### config.mk
export PLATFORM = asap7
export DESIGN_NAME = project_select_ctrl
export DESIGN_NICKNAME = d
export VERILOG_FILES = /design/src/rtl/project_select_pkg.sv /design/src/rtl/project_select_wb_regs.sv /design/src/rtl/project_select_ctrl.sv
export SDC_FILE = /design/constraint.sdc
export NUM_CORES = 1
export LEC_CHECK = 0
export BUFFER_PORTS_ARGS = -buffer_cell BUFx2_ASAP7_75t_R
export CAP_MARGIN = 10
export CELL_PAD_IN_SITES_DETAIL_PLACEMENT = 0
export CELL_PAD_IN_SITES_GLOBAL_PLACEMENT = 1
export CORE_MARGIN = 1
export CORE_UTILIZATION = 40
export CORNER = BC
export DETAILED_ROUTE_END_ITERATION = 7
export HOLD_SLACK_MARGIN = 3.0
export PLACE_DENSITY = 0.79
export SLEW_MARGIN = 30
export SYNTH_ARGS = -nofsm -noshare
export SYNTH_HDL_FRONTEND = slang
export SYNTH_SLANG_ARGS = --single-unit
### constraint.sdc
# times in ps, capacitances in fF
create_clock -name wb_clk_i -period 318 [get_ports wb_clk_i]
set_input_delay 63.6 -clock wb_clk_i [delete_from_list [all_inputs] [get_ports wb_clk_i]]
set_output_delay 63.6 -clock wb_clk_i [all_outputs]
set_load 10 [all_outputs]
### src/rtl/project_select_pkg.sv
// Shared definitions for the project select controller: FSM encoding,
// register offsets and register field positions.
package project_select_pkg;

  // Encoding is software-visible through STATUS[9:8].
  typedef enum logic [1:0] {
    StOff   = 2'd0,
    StGuard = 2'd1,
    StOn    = 2'd2
  } sel_state_e;

  // Byte offsets from the block base address.
  localparam logic [3:0] OffsCtrl   = 4'h0;
  localparam logic [3:0] OffsStatus = 4'h4;
  localparam logic [3:0] OffsGuard  = 4'h8;
  localparam logic [3:0] OffsActive = 4'hC;

  // CTRL fields.
  localparam int unsigned CtrlIdxLsb = 0;
  localparam int unsigned CtrlIdxW   = 5;
  localparam int unsigned CtrlEnBit  = 7;

  // STATUS fields.
  localparam int unsigned StatusIdxLsb   = 0;
  localparam int unsigned StatusOnBit    = 7;
  localparam int unsigned StatusStateLsb = 8;
  localparam int unsigned StatusErrBit   = 16;

  // Word index of a byte offset inside the 16-byte window.
  function automatic logic [1:0] reg_word(input logic [3:0] offs);
    return offs[3:2];
  endfunction

endpackage

### src/rtl/project_select_wb_regs.sv
// Wishbone slave for the project select controller: address decode, single
// cycle registered ack, CTRL/GUARD registers, sticky error flag and read mux.
module project_select_wb_regs
  import project_select_pkg::*;
#(
  parameter logic [31:0] BASE_ADDR     = 32'h3000_0000,
  parameter int unsigned NUM_PROJECTS  = 3,
  parameter int unsigned DEFAULT_GUARD = 8
) (
  input  logic        wb_clk_i,
  input  logic        wb_rst_ni,
  input  logic        wbs_stb_i,
  input  logic        wbs_cyc_i,
  input  logic        wbs_we_i,
  input  logic [3:0]  wbs_sel_i,
  input  logic [31:0] wbs_adr_i,
  input  logic [31:0] wbs_dat_i,
  output logic        wbs_ack_o,
  output logic [31:0] wbs_dat_o,
  input  logic [1:0]  state,
  input  logic [4:0]  cur_idx,
  input  logic [31:0] active,
  output logic        ctrl_wr,
  output logic        wr_en,
  output logic [4:0]  ctrl_idx,
  output logic        ctrl_en,
  output logic [7:0]  guard_len
);

  localparam logic [1:0] WordCtrl   = reg_word(OffsCtrl);
  localparam logic [1:0] WordStatus = reg_word(OffsStatus);
  localparam logic [1:0] WordGuard  = reg_word(OffsGuard);
  localparam logic [1:0] WordActive = reg_word(OffsActive);

  logic        ack_q;
  logic [31:0] dat_q;
  logic [4:0]  idx_q;
  logic        en_q;
  logic [7:0]  guard_q;
  logic        err_q;

  logic        hit, req, wr;
  logic [1:0]  word;
  logic [4:0]  wr_idx;
  logic        idx_bad;
  logic        err_set, err_clr, guard_wr;
  logic [31:0] rdata;
  logic        unused_bits;

  assign hit  = (wbs_adr_i[31:4] == BASE_ADDR[31:4]);
  // Ack blocks a new request, so back-to-back strobes ack every second cycle.
  assign req  = wbs_stb_i & wbs_cyc_i & hit & ~ack_q;
  assign wr   = req & wbs_we_i & wbs_sel_i[0];
  assign word = wbs_adr_i[3:2];

  assign wr_idx  = wbs_dat_i[CtrlIdxLsb +: CtrlIdxW];
  assign wr_en   = wbs_dat_i[CtrlEnBit];
  assign idx_bad = wr_en && ((wr_idx == 5'd0) || ({27'd0, wr_idx} > 32'(NUM_PROJECTS)));

  assign ctrl_wr  = wr && (word == WordCtrl) && !idx_bad;
  assign err_set  = wr && (word == WordCtrl) && idx_bad;
  assign err_clr  = wr && (word == WordStatus);
  assign guard_wr = wr && (word == WordGuard);

  assign unused_bits = ^{wbs_sel_i[3:1], wbs_dat_i[31:8], wbs_adr_i[1:0]};

  // Read mux over the current register contents.
  always_comb begin
    rdata = '0;
    unique case (word)
      WordCtrl: begin
        rdata[CtrlIdxLsb +: CtrlIdxW] = idx_q;
        rdata[CtrlEnBit]              = en_q;
      end
      WordStatus: begin
        rdata[StatusIdxLsb +: 5]   = cur_idx;
        rdata[StatusOnBit]         = (state == StOn);
        rdata[StatusStateLsb +: 2] = state;
        rdata[StatusErrBit]        = err_q;
      end
      WordGuard:  rdata[7:0] = guard_q;
      WordActive: rdata      = active;
      default:    rdata      = '0;
    endcase
  end

  // Ack, read data and register file updates at the request edge.
  always_ff @(posedge wb_clk_i or negedge wb_rst_ni) begin
    if (!wb_rst_ni) begin
      ack_q   <= 1'b0;
      dat_q   <= '0;
      idx_q   <= '0;
      en_q    <= 1'b0;
      guard_q <= 8'(DEFAULT_GUARD);
      err_q   <= 1'b0;
    end else begin
      ack_q <= req;
      dat_q <= (req && !wbs_we_i) ? rdata : '0;
      if (ctrl_wr) begin
        idx_q <= wr_idx;
        en_q  <= wr_en;
      end
      // A zero guard would skip the all-off interval, so it is stored as 1.
      if (guard_wr) guard_q <= (wbs_dat_i[7:0] == 8'd0) ? 8'd1 : wbs_dat_i[7:0];
      if (err_set) err_q <= 1'b1;
      else if (err_clr) err_q <= 1'b0;
    end
  end

  assign wbs_ack_o = ack_q;
  assign wbs_dat_o = dat_q;
  assign ctrl_idx  = idx_q;
  assign ctrl_en   = en_q;
  assign guard_len = guard_q;

endmodule

### src/rtl/project_select_ctrl.sv
// Drives the one-hot project enable. Every change of project passes through
// an all-off guard interval, and each activation gets a short reset pulse.
module project_select_ctrl
  import project_select_pkg::*;
#(
  parameter logic [31:0] BASE_ADDR     = 32'h3000_0000,
  parameter int unsigned NUM_PROJECTS  = 3,
  parameter int unsigned DEFAULT_GUARD = 8,
  parameter int unsigned RST_LEN       = 4
) (
  input  logic        wb_clk_i,
  input  logic        wb_rst_ni,
  input  logic        wbs_stb_i,
  input  logic        wbs_cyc_i,
  input  logic        wbs_we_i,
  input  logic [3:0]  wbs_sel_i,
  input  logic [31:0] wbs_adr_i,
  input  logic [31:0] wbs_dat_i,
  output logic        wbs_ack_o,
  output logic [31:0] wbs_dat_o,
  output logic [31:0] active,
  output logic        proj_rst_n
);

  sel_state_e state_q, state_d;
  logic [7:0] gcnt_q, gcnt_d;
  logic [3:0] rcnt_q, rcnt_d;
  logic [4:0] cur_idx_q, cur_idx_d;

  logic       ctrl_wr, wr_en, ctrl_en;
  logic [4:0] ctrl_idx;
  logic [7:0] guard_len;

  project_select_wb_regs #(
    .BASE_ADDR     (BASE_ADDR),
    .NUM_PROJECTS  (NUM_PROJECTS),
    .DEFAULT_GUARD (DEFAULT_GUARD)
  ) u_regs (
    .wb_clk_i  (wb_clk_i),
    .wb_rst_ni (wb_rst_ni),
    .wbs_stb_i (wbs_stb_i),
    .wbs_cyc_i (wbs_cyc_i),
    .wbs_we_i  (wbs_we_i),
    .wbs_sel_i (wbs_sel_i),
    .wbs_adr_i (wbs_adr_i),
    .wbs_dat_i (wbs_dat_i),
    .wbs_ack_o (wbs_ack_o),
    .wbs_dat_o (wbs_dat_o),
    .state     (state_q),
    .cur_idx   (cur_idx_q),
    .active    (active),
    .ctrl_wr   (ctrl_wr),
    .wr_en     (wr_en),
    .ctrl_idx  (ctrl_idx),
    .ctrl_en   (ctrl_en),
    .guard_len (guard_len)
  );

  // Next state, guard countdown and reset pulse countdown.
  always_comb begin
    state_d   = state_q;
    gcnt_d    = gcnt_q;
    rcnt_d    = rcnt_q;
    cur_idx_d = cur_idx_q;
    unique case (state_q)
      StOff: begin
        if (ctrl_wr && wr_en) begin
          state_d = StGuard;
          gcnt_d  = guard_len;
        end
      end
      StGuard: begin
        if (ctrl_wr) begin
          gcnt_d = guard_len;
        end else if (gcnt_q == 8'd0) begin
          if (ctrl_en) begin
            state_d   = StOn;
            cur_idx_d = ctrl_idx;
            rcnt_d    = 4'(RST_LEN);
          end else begin
            state_d = StOff;
          end
        end else begin
          gcnt_d = gcnt_q - 8'd1;
        end
      end
      StOn: begin
        // Any accepted CTRL write, even a same-index rewrite, drops active.
        if (ctrl_wr) begin
          state_d = StGuard;
          gcnt_d  = guard_len;
          rcnt_d  = 4'd0;
        end else if (rcnt_q != 4'd0) begin
          rcnt_d = rcnt_q - 4'd1;
        end
      end
      default: state_d = StOff;
    endcase
  end

  // State and counter registers.
  always_ff @(posedge wb_clk_i or negedge wb_rst_ni) begin
    if (!wb_rst_ni) begin
      state_q   <= StOff;
      gcnt_q    <= '0;
      rcnt_q    <= '0;
      cur_idx_q <= '0;
    end else begin
      state_q   <= state_d;
      gcnt_q    <= gcnt_d;
      rcnt_q    <= rcnt_d;
      cur_idx_q <= cur_idx_d;
    end
  end

  // Outputs decode straight from registers so reset clears them at once.
  always_comb begin
    active     = (state_q == StOn) ? (32'd1 << cur_idx_q) : 32'd0;
    proj_rst_n = !((state_q == StOn) && (rcnt_q != 4'd0));
  end

endmodule
# Word level (Yosys, flattened, before mapping)
# Index checks and enable logic that the tools add are counted.
# totals
reg_bits,67
latchBits,0
ram_bits,0
mem_bits_ro,0
input_bits,73
out_inout_bits,66
elab_cells,89
mem_count,0
# classes
add_sub_neg,2
multipliers,0
div_mod_pow,0
magnitude_cmp,1
eq_ne,13
shift,1
mux,29
n_bitwise,7
n_reduce_logical,26
# ops
op,count
32-bit two-way mux,2
8-bit two-way mux,5
1-bit by 5-bit left shift with 32-bit output (first input constant),1
28-bit by 26-bit equality test with 1-bit output (second input constant),1
8-bit case mux with 3 select lines,1
4-bit two-way mux,5
5-bit case mux with 4 select lines,1
8-bit logical NOT,2
15-bit two-way mux,1
4-bit AND reduction,3
2-bit two-way mux,5
1-bit logical AND,9
2-bit != test (second input constant),4
2-bit case mux with 2 select lines,2
4-bit case mux with 2 select lines,1
8-bit by 1-bit subtractor with 8-bit output (second input constant),1
2-bit equality test (second input constant),3
6-bit two-way mux,1
3-bit != test (second input constant),2
2-bit case mux with 3 select lines,1
1-bit AND,5
5-bit by 2-bit greater-than comparator with 1-bit output (second input constant),1
5-bit logical NOT,1
5-bit AND reduction,1
other kinds (13),20

# Logic depth before layout (Yosys ltp)
# Gate-level depths: netlist of the first run.
# logic_depth
word_depth,10
mapped_depth,9
mapped_depth_nobuf,7

# Cells and area by module
# A second synthesis of the first run with hierarchy kept.
# hier_totals
hier_cells,416
area_unflattened_um2,55.360
# modules_own_cells
module,n_inst,cells_each,area_per_inst_um2,seq_area_each_um2
project_select_wb_regs,1,250,34.511,18.196
project_select_ctrl,1,166,20.849,7.203

# Worst setup path before layout of the first run
# No wires, ideal clock.
# synth_path
path_kind,input-to-reg
from,in wbs_adr_i[11]
to,"reg u_regs.guard_q[5], in the netlist u_regs.guard_len[5]"
setup_time_ps,14.6
arrival_ps,248.6
required_ps,303.4
path_slack_ps,54.7
stages,9
n_path_buf,2
cell_sequence,OR4x1 > OR5x1 > NOR3x1 > NAND2x1 > OR4x1 > BUFx3 > BUFx3 > NAND2x1 > OA21x2
# synth_between
elab_chain_cells,6
# synth_lines
element,line_no,source
start: declaration,project_select_ctrl.sv:17,"input logic [31:0] wbs_adr_i,"
28-bit by 26-bit equality test with 1-bit output,project_select_wb_regs.sv:50,assign hit = (wbs_adr_i[31:4] == BASE_ADDR[31:4]);
1-bit AND (2 in a row),project_select_wb_regs.sv:52,assign req = wbs_stb_i & wbs_cyc_i & hit & ~ack_q;
1-bit AND (2 in a row),project_select_wb_regs.sv:53,assign wr = req & wbs_we_i & wbs_sel_i[0];
1-bit logical AND,project_select_wb_regs.sv:63,assign guard_wr = wr && (word == WordGuard);
end signal: assignment,project_select_wb_regs.sv:94,guard_q <= 8'(DEFAULT_GUARD);
end signal: assignment,project_select_wb_regs.sv:104,if (guard_wr) guard_q <= (wbs_dat_i[7:0] == 8'd0) ? 8'd1 : wbs_dat_i[7:0];
end: declaration,project_select_wb_regs.sv:39,logic [7:0] guard_q;
# Every way passes these cells.
# A chain may end at the register's enable or synchronous reset.

# Final worst setup path of the first run
# layout_path
from,reg state_q[1]
to,out active[16]
# layout_between
elab_chain_cells,2
# layout_lines
element,line_no,source
start: declaration,project_select_ctrl.sv:25,"sel_state_e state_q, state_d;"
start signal: assignment,project_select_ctrl.sv:104,state_q <= StOff;
start signal: assignment,project_select_ctrl.sv:109,state_q <= state_d;
2-bit equality test,project_select_ctrl.sv:118,active = (state_q == StOn) ? (32'd1 << cur_idx_q) : 32'd0;
32-bit two-way mux,project_select_ctrl.sv:118,
end: declaration,project_select_ctrl.sv:21,"output logic [31:0] active,"
# Every way passes these cells.

==> flow_summary.ini, run 1 <==
[routing]
routedWlPerCell_um = 1.862
ant_nets = 0
routed-via-count = 4240
drt_iter0_markers = 78
detail_route.vias_per_cell = 6.366
detail_route.first_pass.iterations = 2
drc = 0
wirelength_mm = 1.240

[final_layout]
area_occupied_by_multi_input_gates_um2 = 23.87
post_layout_nonfiller_instances = 666
postLayoutCellArea_um2 = 68.12
register_area_um2 = 25.40
final_layout_size_suffix_gt1_share_pct = 38.49
total_number_of_nets_in_the_final_design = 652
fillers = 734
n_antenna_cell = 0
area.growth.synth_to_final_pct = 26.37

[pwr]
power.leakage_nw = 36.88
power_mw = 0.4716
clkPwrFrac_pct = 50.1
netSwitchingPower_mw = 0.1344
p_comb_share_pct = 9.1
power_density_mw_per_mm2 = 6924
peakVddDrop_mv = 2.374
internal_power_mw = 0.3371
power.sequential.fraction_pct = 40.8
switching_share_pct = 28.51

[timing]
max_freq_mhz = 3268
report.final.setup_viol = 0
timing.final.crit_period_ps = 306.0
finClkSkew_ps = 3.345
slew_headroom_pct = 69.84
worst-slew-pin-transition_ps = 96.50
slew_viol_final = 0
grt_setup_unrepaired = no
fin_tns_setup_ps = 0
final_worst_path_cycle_share_pct = 96.24
finalHoldViolations = 0

[floorplan]
dieWidth_um = 13.61
coreArea_um2 = 131.0
die_area_um2 = 185.2
initial_utilization_pct = 41.13
die-height_um = 13.61
io_pins = 139
standard_cell_row_count = 42

[synth]
ys.warnings.count = 1
postSynthCellCount = 402
postSynthAreaPerCell_um2 = 0.1341
syn-cell-area_um2 = 53.90
sequential_cell_area_fraction_in_the_yosys_report_pct = 47.12
number_of_storage_elements_in_the_synthesis_netlist = 67
synth_cell_type_count = 30

[grt]
via_count_of_the_first_global_routing_pass = 4005
maximum_number_of_pins_on_one_net_before_global_route_repair = 27
grt_overflow_total = 0
grt_first_pass_wirelength_mm = 1.965
grt_util_overall_pct = 8.479

[setup_path]
critPathRequiredTime_ps = 254
critical_path_arrival_ps = 242
crit_path_max_fanout = 7
cp-end-kind = output pin
timing_worst_setup_path_type = flip-flop to output pin
rr_worst_depth = 8
critical_path.reg2reg.startpoint = gcnt_q[0]
timing.reg2reg.setup_slack_ps = 63
worstSetupStartpointType = flip-flop
r2r-end = cur_idx_q[2]

[cts]
clk_root_buffer_cell = BUFx4
clock_latency_ps = 46
cts-hold-fix-buffers = 0
cts_sinks = 67
htree_levels = 3
worst_setup_hold_path_clk_slew_ps = 15
tritoncts = done
cts_post_setup_buffers_inserted = 0
clock_tree.buffer_depth = 2
tritoncts.num_buffers = 9
cts_repair_resize_count = 0

[placement]
detailedPlacementHpwl_um = 973.7
place.detailed.instances = 652
numPortBuffers = 109
weighted_congestion_reported_at_the_end_of_routability_driven_placement = 0.5452
post_dp_cell_area_um2 = 66.40

[run]
maxCapViolations = 0

[run_status]
outcome = completed

[hold_path]
min_path_type = primary input to asynchronous set/reset pin
-- logic make-up after synthesis --
logic type / share of synthesized area (%)
AO/OA/AOI/OAI: 13.98
buffers and inverters: 8.520
flip-flops: 47.12
other: 0.08115
AND/OR/NAND/NOR: 30.29
-- Yosys cell counts --
library cell / n / area, um^2
OR4x1: 9 / 0.9185
BUFx2: 16 / 1.166
AND4x1: 5 / 0.5103
BUFx6f: 1 / 0.1458
AOI21x1: 4 / 0.4666
BUFx12f: 1 / 0.2624
OA21x2: 21 / 2.143
OAI21x1: 6 / 0.6998
OR3x1: 7 / 0.6124
OAI22x1: 1 / 0.1458
NOR2x1: 13 / 1.137
NOR3x1: 1 / 0.1604
DFFASRHQNx1: 67 / 25.40
AO21x2: 2 / 0.2041
NAND3x1: 2 / 0.3208
TIEHIx1: 1 / 0.04374
OR3x2: 1 / 0.1021
OR5x1: 3 / 0.3499
AND5x1: 5 / 0.5832
AO31x2: 1 / 0.2333
OR2x2: 6 / 0.5249
NAND2x1: 38 / 3.324
OA211x2: 7 / 0.8165
AND2x2: 50 / 4.374
AO21x1: 22 / 1.925
AOI221x1: 1 / 0.2041
INVx1: 63 / 2.756
AO32x1: 6 / 0.6998
BUFx3: 3 / 0.2624
AND3x1: 39 / 3.412
-- cell type report --
type / count / share of cell area (%)
well taps: 84 / 3.596
inverters: 63 / 4.067
clock inverters: 1 / 0.1070
clock buffers: 13 / 2.397
multi-input cells: 250 / 35.04
tie cells: 67 / 4.302
flip-flops and latches: 67 / 37.29
repair buffers: 121 / 13.21
-- metrics by stage --
stage / hold slack, ps / setup WS [ps] / util, %
final: 26.08 / 11.97 / 51.98
after global routing: 25.06 / 1.898 / 51.98
after floorplan: 37.81 / 54.70 / -
after CTS: 27.77 / 4.763 / 51.97
after detailed placement: 41.39 / 35.59 / 50.67
after global placement: 41.66 / 36.55 / 50.67
-- power groups by stage --
stage,combinational (mW),sequential [mW],clock (mW)
floorplan,0.0210,0.198,0
global placement,0.0422,0.198,0
detailed placement,0.0427,0.198,0
CTS,0.0427,0.193,0.238
global route,0.0455,0.192,0.249
finish,0.0430,0.193,0.236
-- registers in the layout (all words and copies together) (netlist names) --
signal and count:
u_regs.wbs_dat_o 32, gcnt_q 8, u_regs.guard_len 8, cur_idx_q 5, u_regs.ctrl_idx 5, rcnt_q 4, state_q 2, u_regs.ctrl_en 1
u_regs.err_q 1, u_regs.wbs_ack_o 1
-- per-layer routing --
layer  global-route usage (%)  routed length [um]  part of all wire, %  vias up
M1                          -                   -                    -     1605
M2                      18.66                 468                   38     2313
M3                      17.21                 607                   49      262
M4                      2.405                 108                  8.7       60
M5                      3.291                  56                  4.5        0
M6                          0                   0                    0        0
M7                          0                   0                    0        -
-- worst max-delay path by stage --
| stage | startpoint | endpoint |
|---|---|---|
| after global placement | wbs_adr_i[11] | gcnt_q[0] |
| final | state_q[1] | active[16] |
| after CTS | state_q[1] | active[16] |
| after global routing | state_q[1] | active[16] |
| after floorplan | wbs_adr_i[11] | u_regs.guard_len[5] |
| after detailed placement | wbs_adr_i[11] | gcnt_q[1] |
-- critical path, stage by stage, from the launching register on --
cell and delay [ps]:
DFFASRHQNx1 56, INVx2 20, NAND2x1 13, NOR2x1 17
AND3x1 35, AND3x1 24, BUFx2 28
-- cells in the final DEF, fill, tap and decap left out, types with 2 or more instances in the layout --
cell	Yosys	final
AND2x2	50	50
AND3x1	39	39
AND4x1	5	5
AND5x1	5	5
AO21x1	22	22
AO21x2	2	2
AO32x1	6	6
AOI21x1	4	4
BUFx12	0	2
BUFx2	16	110
BUFx3	3	12
BUFx4	0	9
DFFASRHQNx1	67	67
INVx1	63	62
NAND2x1	38	38
NAND3x1	2	2
NOR2x1	13	13
OA211x2	7	7
OA21x2	21	21
OAI21x1	6	6
OR2x2	6	6
OR3x1	7	7
OR4x1	9	9
OR5x1	3	3
TIEHIx1	1	67
(Power assumes the default switching activity.)
==> run 2: changes to the inputs <==
- RECOVER_POWER: not set -> 50
==> flow_summary.ini, run 2 (synthesis gave the netlist of run 1 again) <==
[setup_path]
timing_worst_setup_path_type = flip-flop to output pin
critPathRequiredTime_ps = 254
critical_path.reg2reg.startpoint = gcnt_q[0]
cp-end-kind = output pin
crit_path_max_fanout = 7
worstSetupStartpointType = flip-flop
critical_path_arrival_ps = 242
worstSetupStartpoint = state_q[1]

[final_layout]
most_common_library_cell_in_the_layout_ignoring_fill_and_taps = BUFx2
layout.cells.most_common_list = 112 x BUFx2, 67 x DFFASRHQNx1, 67 x TIEHIx1
total_number_of_nets_in_the_final_design = 652
largest_register_ff_count = 32
postLayoutCellArea_um2 = 68.09
area.growth.synth_to_final_pct = 26.32
area_occupied_by_multi_input_gates_um2 = 23.87
post_layout_nonfiller_instances = 666
register_area_um2 = 25.40
fillers = 734
n_antenna_cell = 0
final_layout_size_suffix_gt1_share_pct = 38.49

[cts]
clk_root_buffer_cell = BUFx4
worst_setup_hold_path_clk_slew_ps = 15
cts-hold-fix-buffers = 0
tritoncts.num_buffers = 9
htree_levels = 3
clock_latency_ps = 46
clock_tree.buffer_depth = 2
tritoncts = done
cts_sinks = 67

[grt]
grt_overflow_total = 0
via_count_of_the_first_global_routing_pass = 4005
maximum_number_of_pins_on_one_net_before_global_route_repair = 27
grt_util_overall_pct = 8.479
grt_first_pass_wirelength_mm = 1.965

[timing]
finalWorstSetupSlack_ps = 12.31
max_freq_mhz = 3271
worst-slew-pin-transition_ps = 96.89
slew_viol_final = 0
fin_tns_setup_ps = 0
grt_setup_unrepaired = no
slew_headroom_pct = 69.72
finalHoldViolations = 0
report.final.setup_viol = 0
finClkSkew_ps = 3.344
timing.final.crit_period_ps = 305.7
final_worst_path_cycle_share_pct = 96.13

[floorplan]
die-height_um = 13.61
io_pins = 139
initial_utilization_pct = 41.13
coreArea_um2 = 131.0
dieWidth_um = 13.61
standard_cell_row_count = 42
die_area_um2 = 185.2

[placement]
numPortBuffers = 109
pre_cts_slack_ps = 35.59
weighted_congestion_reported_at_the_end_of_routability_driven_placement = 0.5452
post_dp_cell_area_um2 = 66.40
place.detailed.instances = 652
detailedPlacementHpwl_um = 973.7

[routing]
detail_route.vias_per_cell = 6.348
detail_route.first_pass.iterations = 2
routed-via-count = 4228
drt_iter0_markers = 67
drc = 0
routedWlPerCell_um = 1.863
ant_nets = 0
wirelength_mm = 1.241

[pwr]
power_density_mw_per_mm2 = 6933
peakVddDrop_mv = 2.373
power.leakage_nw = 36.84

[run]
maxCapViolations = 0

[run_status]
outcome = completed

[hold_path]
min_path_type = primary input to asynchronous set/reset pin
-- run 2: changes by cell type in the layout (fill, tap and decap cells not counted) --
cell   before  now
BUFx3      12   10
BUFx2     110  112
-- run 2: critical path: stages, from the launching register on --
cell,delay [ps]
DFFASRHQNx1,56
INVx2,20
NAND2x1,13
NOR2x1,18
AND3x1,35
AND3x1,24
BUFx2,28
-- run 2: what timing repair did --
item,in CTS,in global routing
setup endpoints to repair,0,15
setup buffers,0,0
resized for setup,0,1
-- run 2: layout make-up --
type / instances / area share [%]
Timing Repair Buffer: 121 / 13.17
Inverter: 63 / 4.069
Clock buffer: 13 / 2.398
Multi-Input combinational cell: 250 / 35.05
Sequential cell: 67 / 37.30
Clock inverter: 1 / 0.1071
Tap cell: 84 / 3.597
Tie cell: 67 / 4.304
-- run 2: per-stage QoR --
stage,utilization [%],hold WS [ps],total power [mW]
2_1_floorplan,-,37.81,0.2190
4_1_cts,51.97,27.77,0.4737
5_1_grt,51.96,24.84,0.4867
6_report,51.96,26.45,0.4720
3_3_place_gp,50.67,41.66,0.2402
3_5_place_dp,50.67,41.39,0.2407
-- run 2: power breakdown --
part	switching, mW	internal, mW	leakage [nW]
Combinational	0.0275	0.0152	28.3
Clock	0.108	0.129	1.39
Sequential	0.00000000275	0.193	7.11
-- run 2: path summary, 6_finish.rpt --
| kind | to | slack, ps | depth (start not counted) |
|---|---|---|---|
| min in group wb_clk_i | u_regs.guard_len[6] | 31 | 2 |
| min | u_regs.wbs_dat_o[0] | 26 | 1 |
| max in group asynchronous | u_regs.wbs_dat_o[12] | 214 | 2 |
| max | active[16] | 12 | 6 |
| max reg2reg | cur_idx_q[2] | 63 | 8 |
| min reg2reg | rcnt_q[3] | 42 | 1 |
-- run 2: layer usage --
layer | vias up | global-route usage [%] | wire (um)
M3 | 250 | 17.21 | 608
M4 | 60 | 2.405 | 103
M2 | 2313 | 18.66 | 473
M5 | 0 | 3.291 | 56
M1 | 1605 | - | -
M6 | 0 | 0 | 0
M7 | - | 0 | 0
==> run 3: changes to the inputs <==
- CORE_UTILIZATION: 40 -> 30
- PLACE_DENSITY: 0.79 -> 0.62
==> flow_summary.ini, run 3 (synthesis gave the netlist of run 1 again) <==
[grt]
grt_util_overall_pct = 6.750
grt_most_used_layer = M2
m2_usage_pct = 15.88
maximum_number_of_pins_on_one_net_before_global_route_repair = 67
via_count_of_the_first_global_routing_pass = 3867
grt_first_pass_wirelength_mm = 2.040
use_m3_pct = 12.26
use_m4_pct = 2.804
grt_overflow_total = 0

[cts]
worst_setup_hold_path_clk_slew_ps = 18
cts_sinks = 67
clock_latency_ps = 48
tritoncts.num_buffers = 9
htree_levels = 3
clock_tree.buffer_depth = 2
cts_post_setup_buffers_inserted = 0
clk_root_buffer_cell = BUFx4
tritoncts = done

[timing]
fin_worst_hold_slack_ps = 16.36
slew_viol_final = 0
finalHoldViolations = 0
report.final.setup_viol = 0
final_worst_path_cycle_share_pct = 95.85
timing.final.crit_period_ps = 304.8
finClkSkew_ps = 2.982
grt_setup_unrepaired = no
finalWorstSetupSlack_ps = 13.20
slew_headroom_pct = 26.62
fin_tns_setup_ps = 0
worst-slew-pin-transition_ps = 234.8
max_freq_mhz = 3281

[placement]
pre_cts_slack_ps = 29.59
numPortBuffers = 109
place.detailed.instances = 665
post_dp_cell_area_um2 = 66.72
detailedPlacementHpwl_um = 990.1
weighted_congestion_reported_at_the_end_of_routability_driven_placement = 0.5460

[final_layout]
layout.core_utilization_pct = 38.97
area.growth.synth_to_final_pct = 27.56
n_antenna_cell = 0
final_layout_size_suffix_gt1_share_pct = 38.70
post_layout_nonfiller_instances = 682
most_common_library_cell_in_the_layout_ignoring_fill_and_taps = BUFx2
largest_register_ff_count = 32
layout.cells.most_common_list = 111 x BUFx2, 67 x DFFASRHQNx1, 67 x TIEHIx1
total_number_of_nets_in_the_final_design = 652
postLayoutCellArea_um2 = 68.76

[pwr]
internal_power_mw = 0.3464
switching_share_pct = 30.53
p_comb_share_pct = 8.5
power.sequential.fraction_pct = 38.6
clkPwrFrac_pct = 52.9
netSwitchingPower_mw = 0.1522
power_mw = 0.4987
power_density_mw_per_mm2 = 7253
peakVddDrop_mv = 2.132
power.leakage_nw = 37.08

[routing]
ant_nets = 0
drt_iter0_markers = 75
wirelength_mm = 1.285
routed-via-count = 4039
drc = 0
routedWlPerCell_um = 1.884
detail_route.vias_per_cell = 5.922
detail_route.first_pass.iterations = 4

[run_status]
outcome = completed

[setup_path]
critical_path_arrival_ps = 241
crit_path_max_fanout = 7
cp_slowest_stage_delay_ps = 55
worstSetupStartpointType = flip-flop
timing_worst_setup_path_type = flip-flop to output pin
crit_path_top_delay_cell = DFFASRHQNx1
critical_path.most_common_cell = AND3x1
cp-end-kind = output pin
timing.critical_path.cells = INVx2 > AND3x1 > AND3x1 > AND3x1 > BUFx2
critPathRequiredTime_ps = 254

[floorplan]
standard_cell_row_count = 49
coreArea_um2 = 176.5
initial_utilization_pct = 30.55
die-height_um = 15.40
die_area_um2 = 237.3
dieWidth_um = 15.40
io_pins = 139

[hold_path]
min_path_type = primary input to asynchronous set/reset pin

[run]
maxCapViolations = 0
[run 3: final timing paths]
check	from	end	slack [ps]	cells past startpoint
min in group wb_clk_i	wbs_dat_i[6]	u_regs.guard_len[6]	30	2
worst max register to register	gcnt_q[0]	cur_idx_q[0]	56	8
worst min register to register	rcnt_q[3]	rcnt_q[3]	42	1
worst max-delay path	state_q[1]	active[0]	13	5
max in group asynchronous	wb_rst_ni	u_regs.guard_len[3]	163	3
worst min-delay path	wb_rst_ni	u_regs.guard_len[5]	16	2
[run 3: power groups by stage]
stage          clock network [mW]  logic (mW)  registers, mW
2_1_floorplan                   0      0.0210          0.198
3_3_place_gp                    0      0.0418          0.198
3_5_place_dp                    0      0.0422          0.198
4_1_cts                     0.267      0.0422          0.192
5_1_grt                     0.278      0.0451          0.192
6_report                    0.264      0.0423          0.192
[run 3: critical path, delay by kind of cell, from the launching register on]
family                 cells  cell delay, ps
DFF                        1              55
and+or+nand+nor            3              89
buffers and inverters      2              47
[run 3: layout make-up]
class	count	area [um^2]
clock buffers	12	1.618
clock inverters	4	0.3499
fillers	951	107.7
inverters	63	2.770
multi-input cells	250	23.87
flip-flops and latches	67	25.40
well taps	98	2.858
tie cells	67	2.931
repair buffers	121	8.967
[run 3: routing by layer]
metal	vias to the layer above	routed length, um
M7	-	0
M6	0	0
M5	0	35
M4	33	108
M3	197	580
M2	2202	561
M1	1607	-
[run 3: repair_timing]
item,4_1_cts,5_1_grt
endpoints found under the setup margin,0,16
gates resized for setup,0,1
hold buffers,0,1
endpoints found under the hold margin,0,1
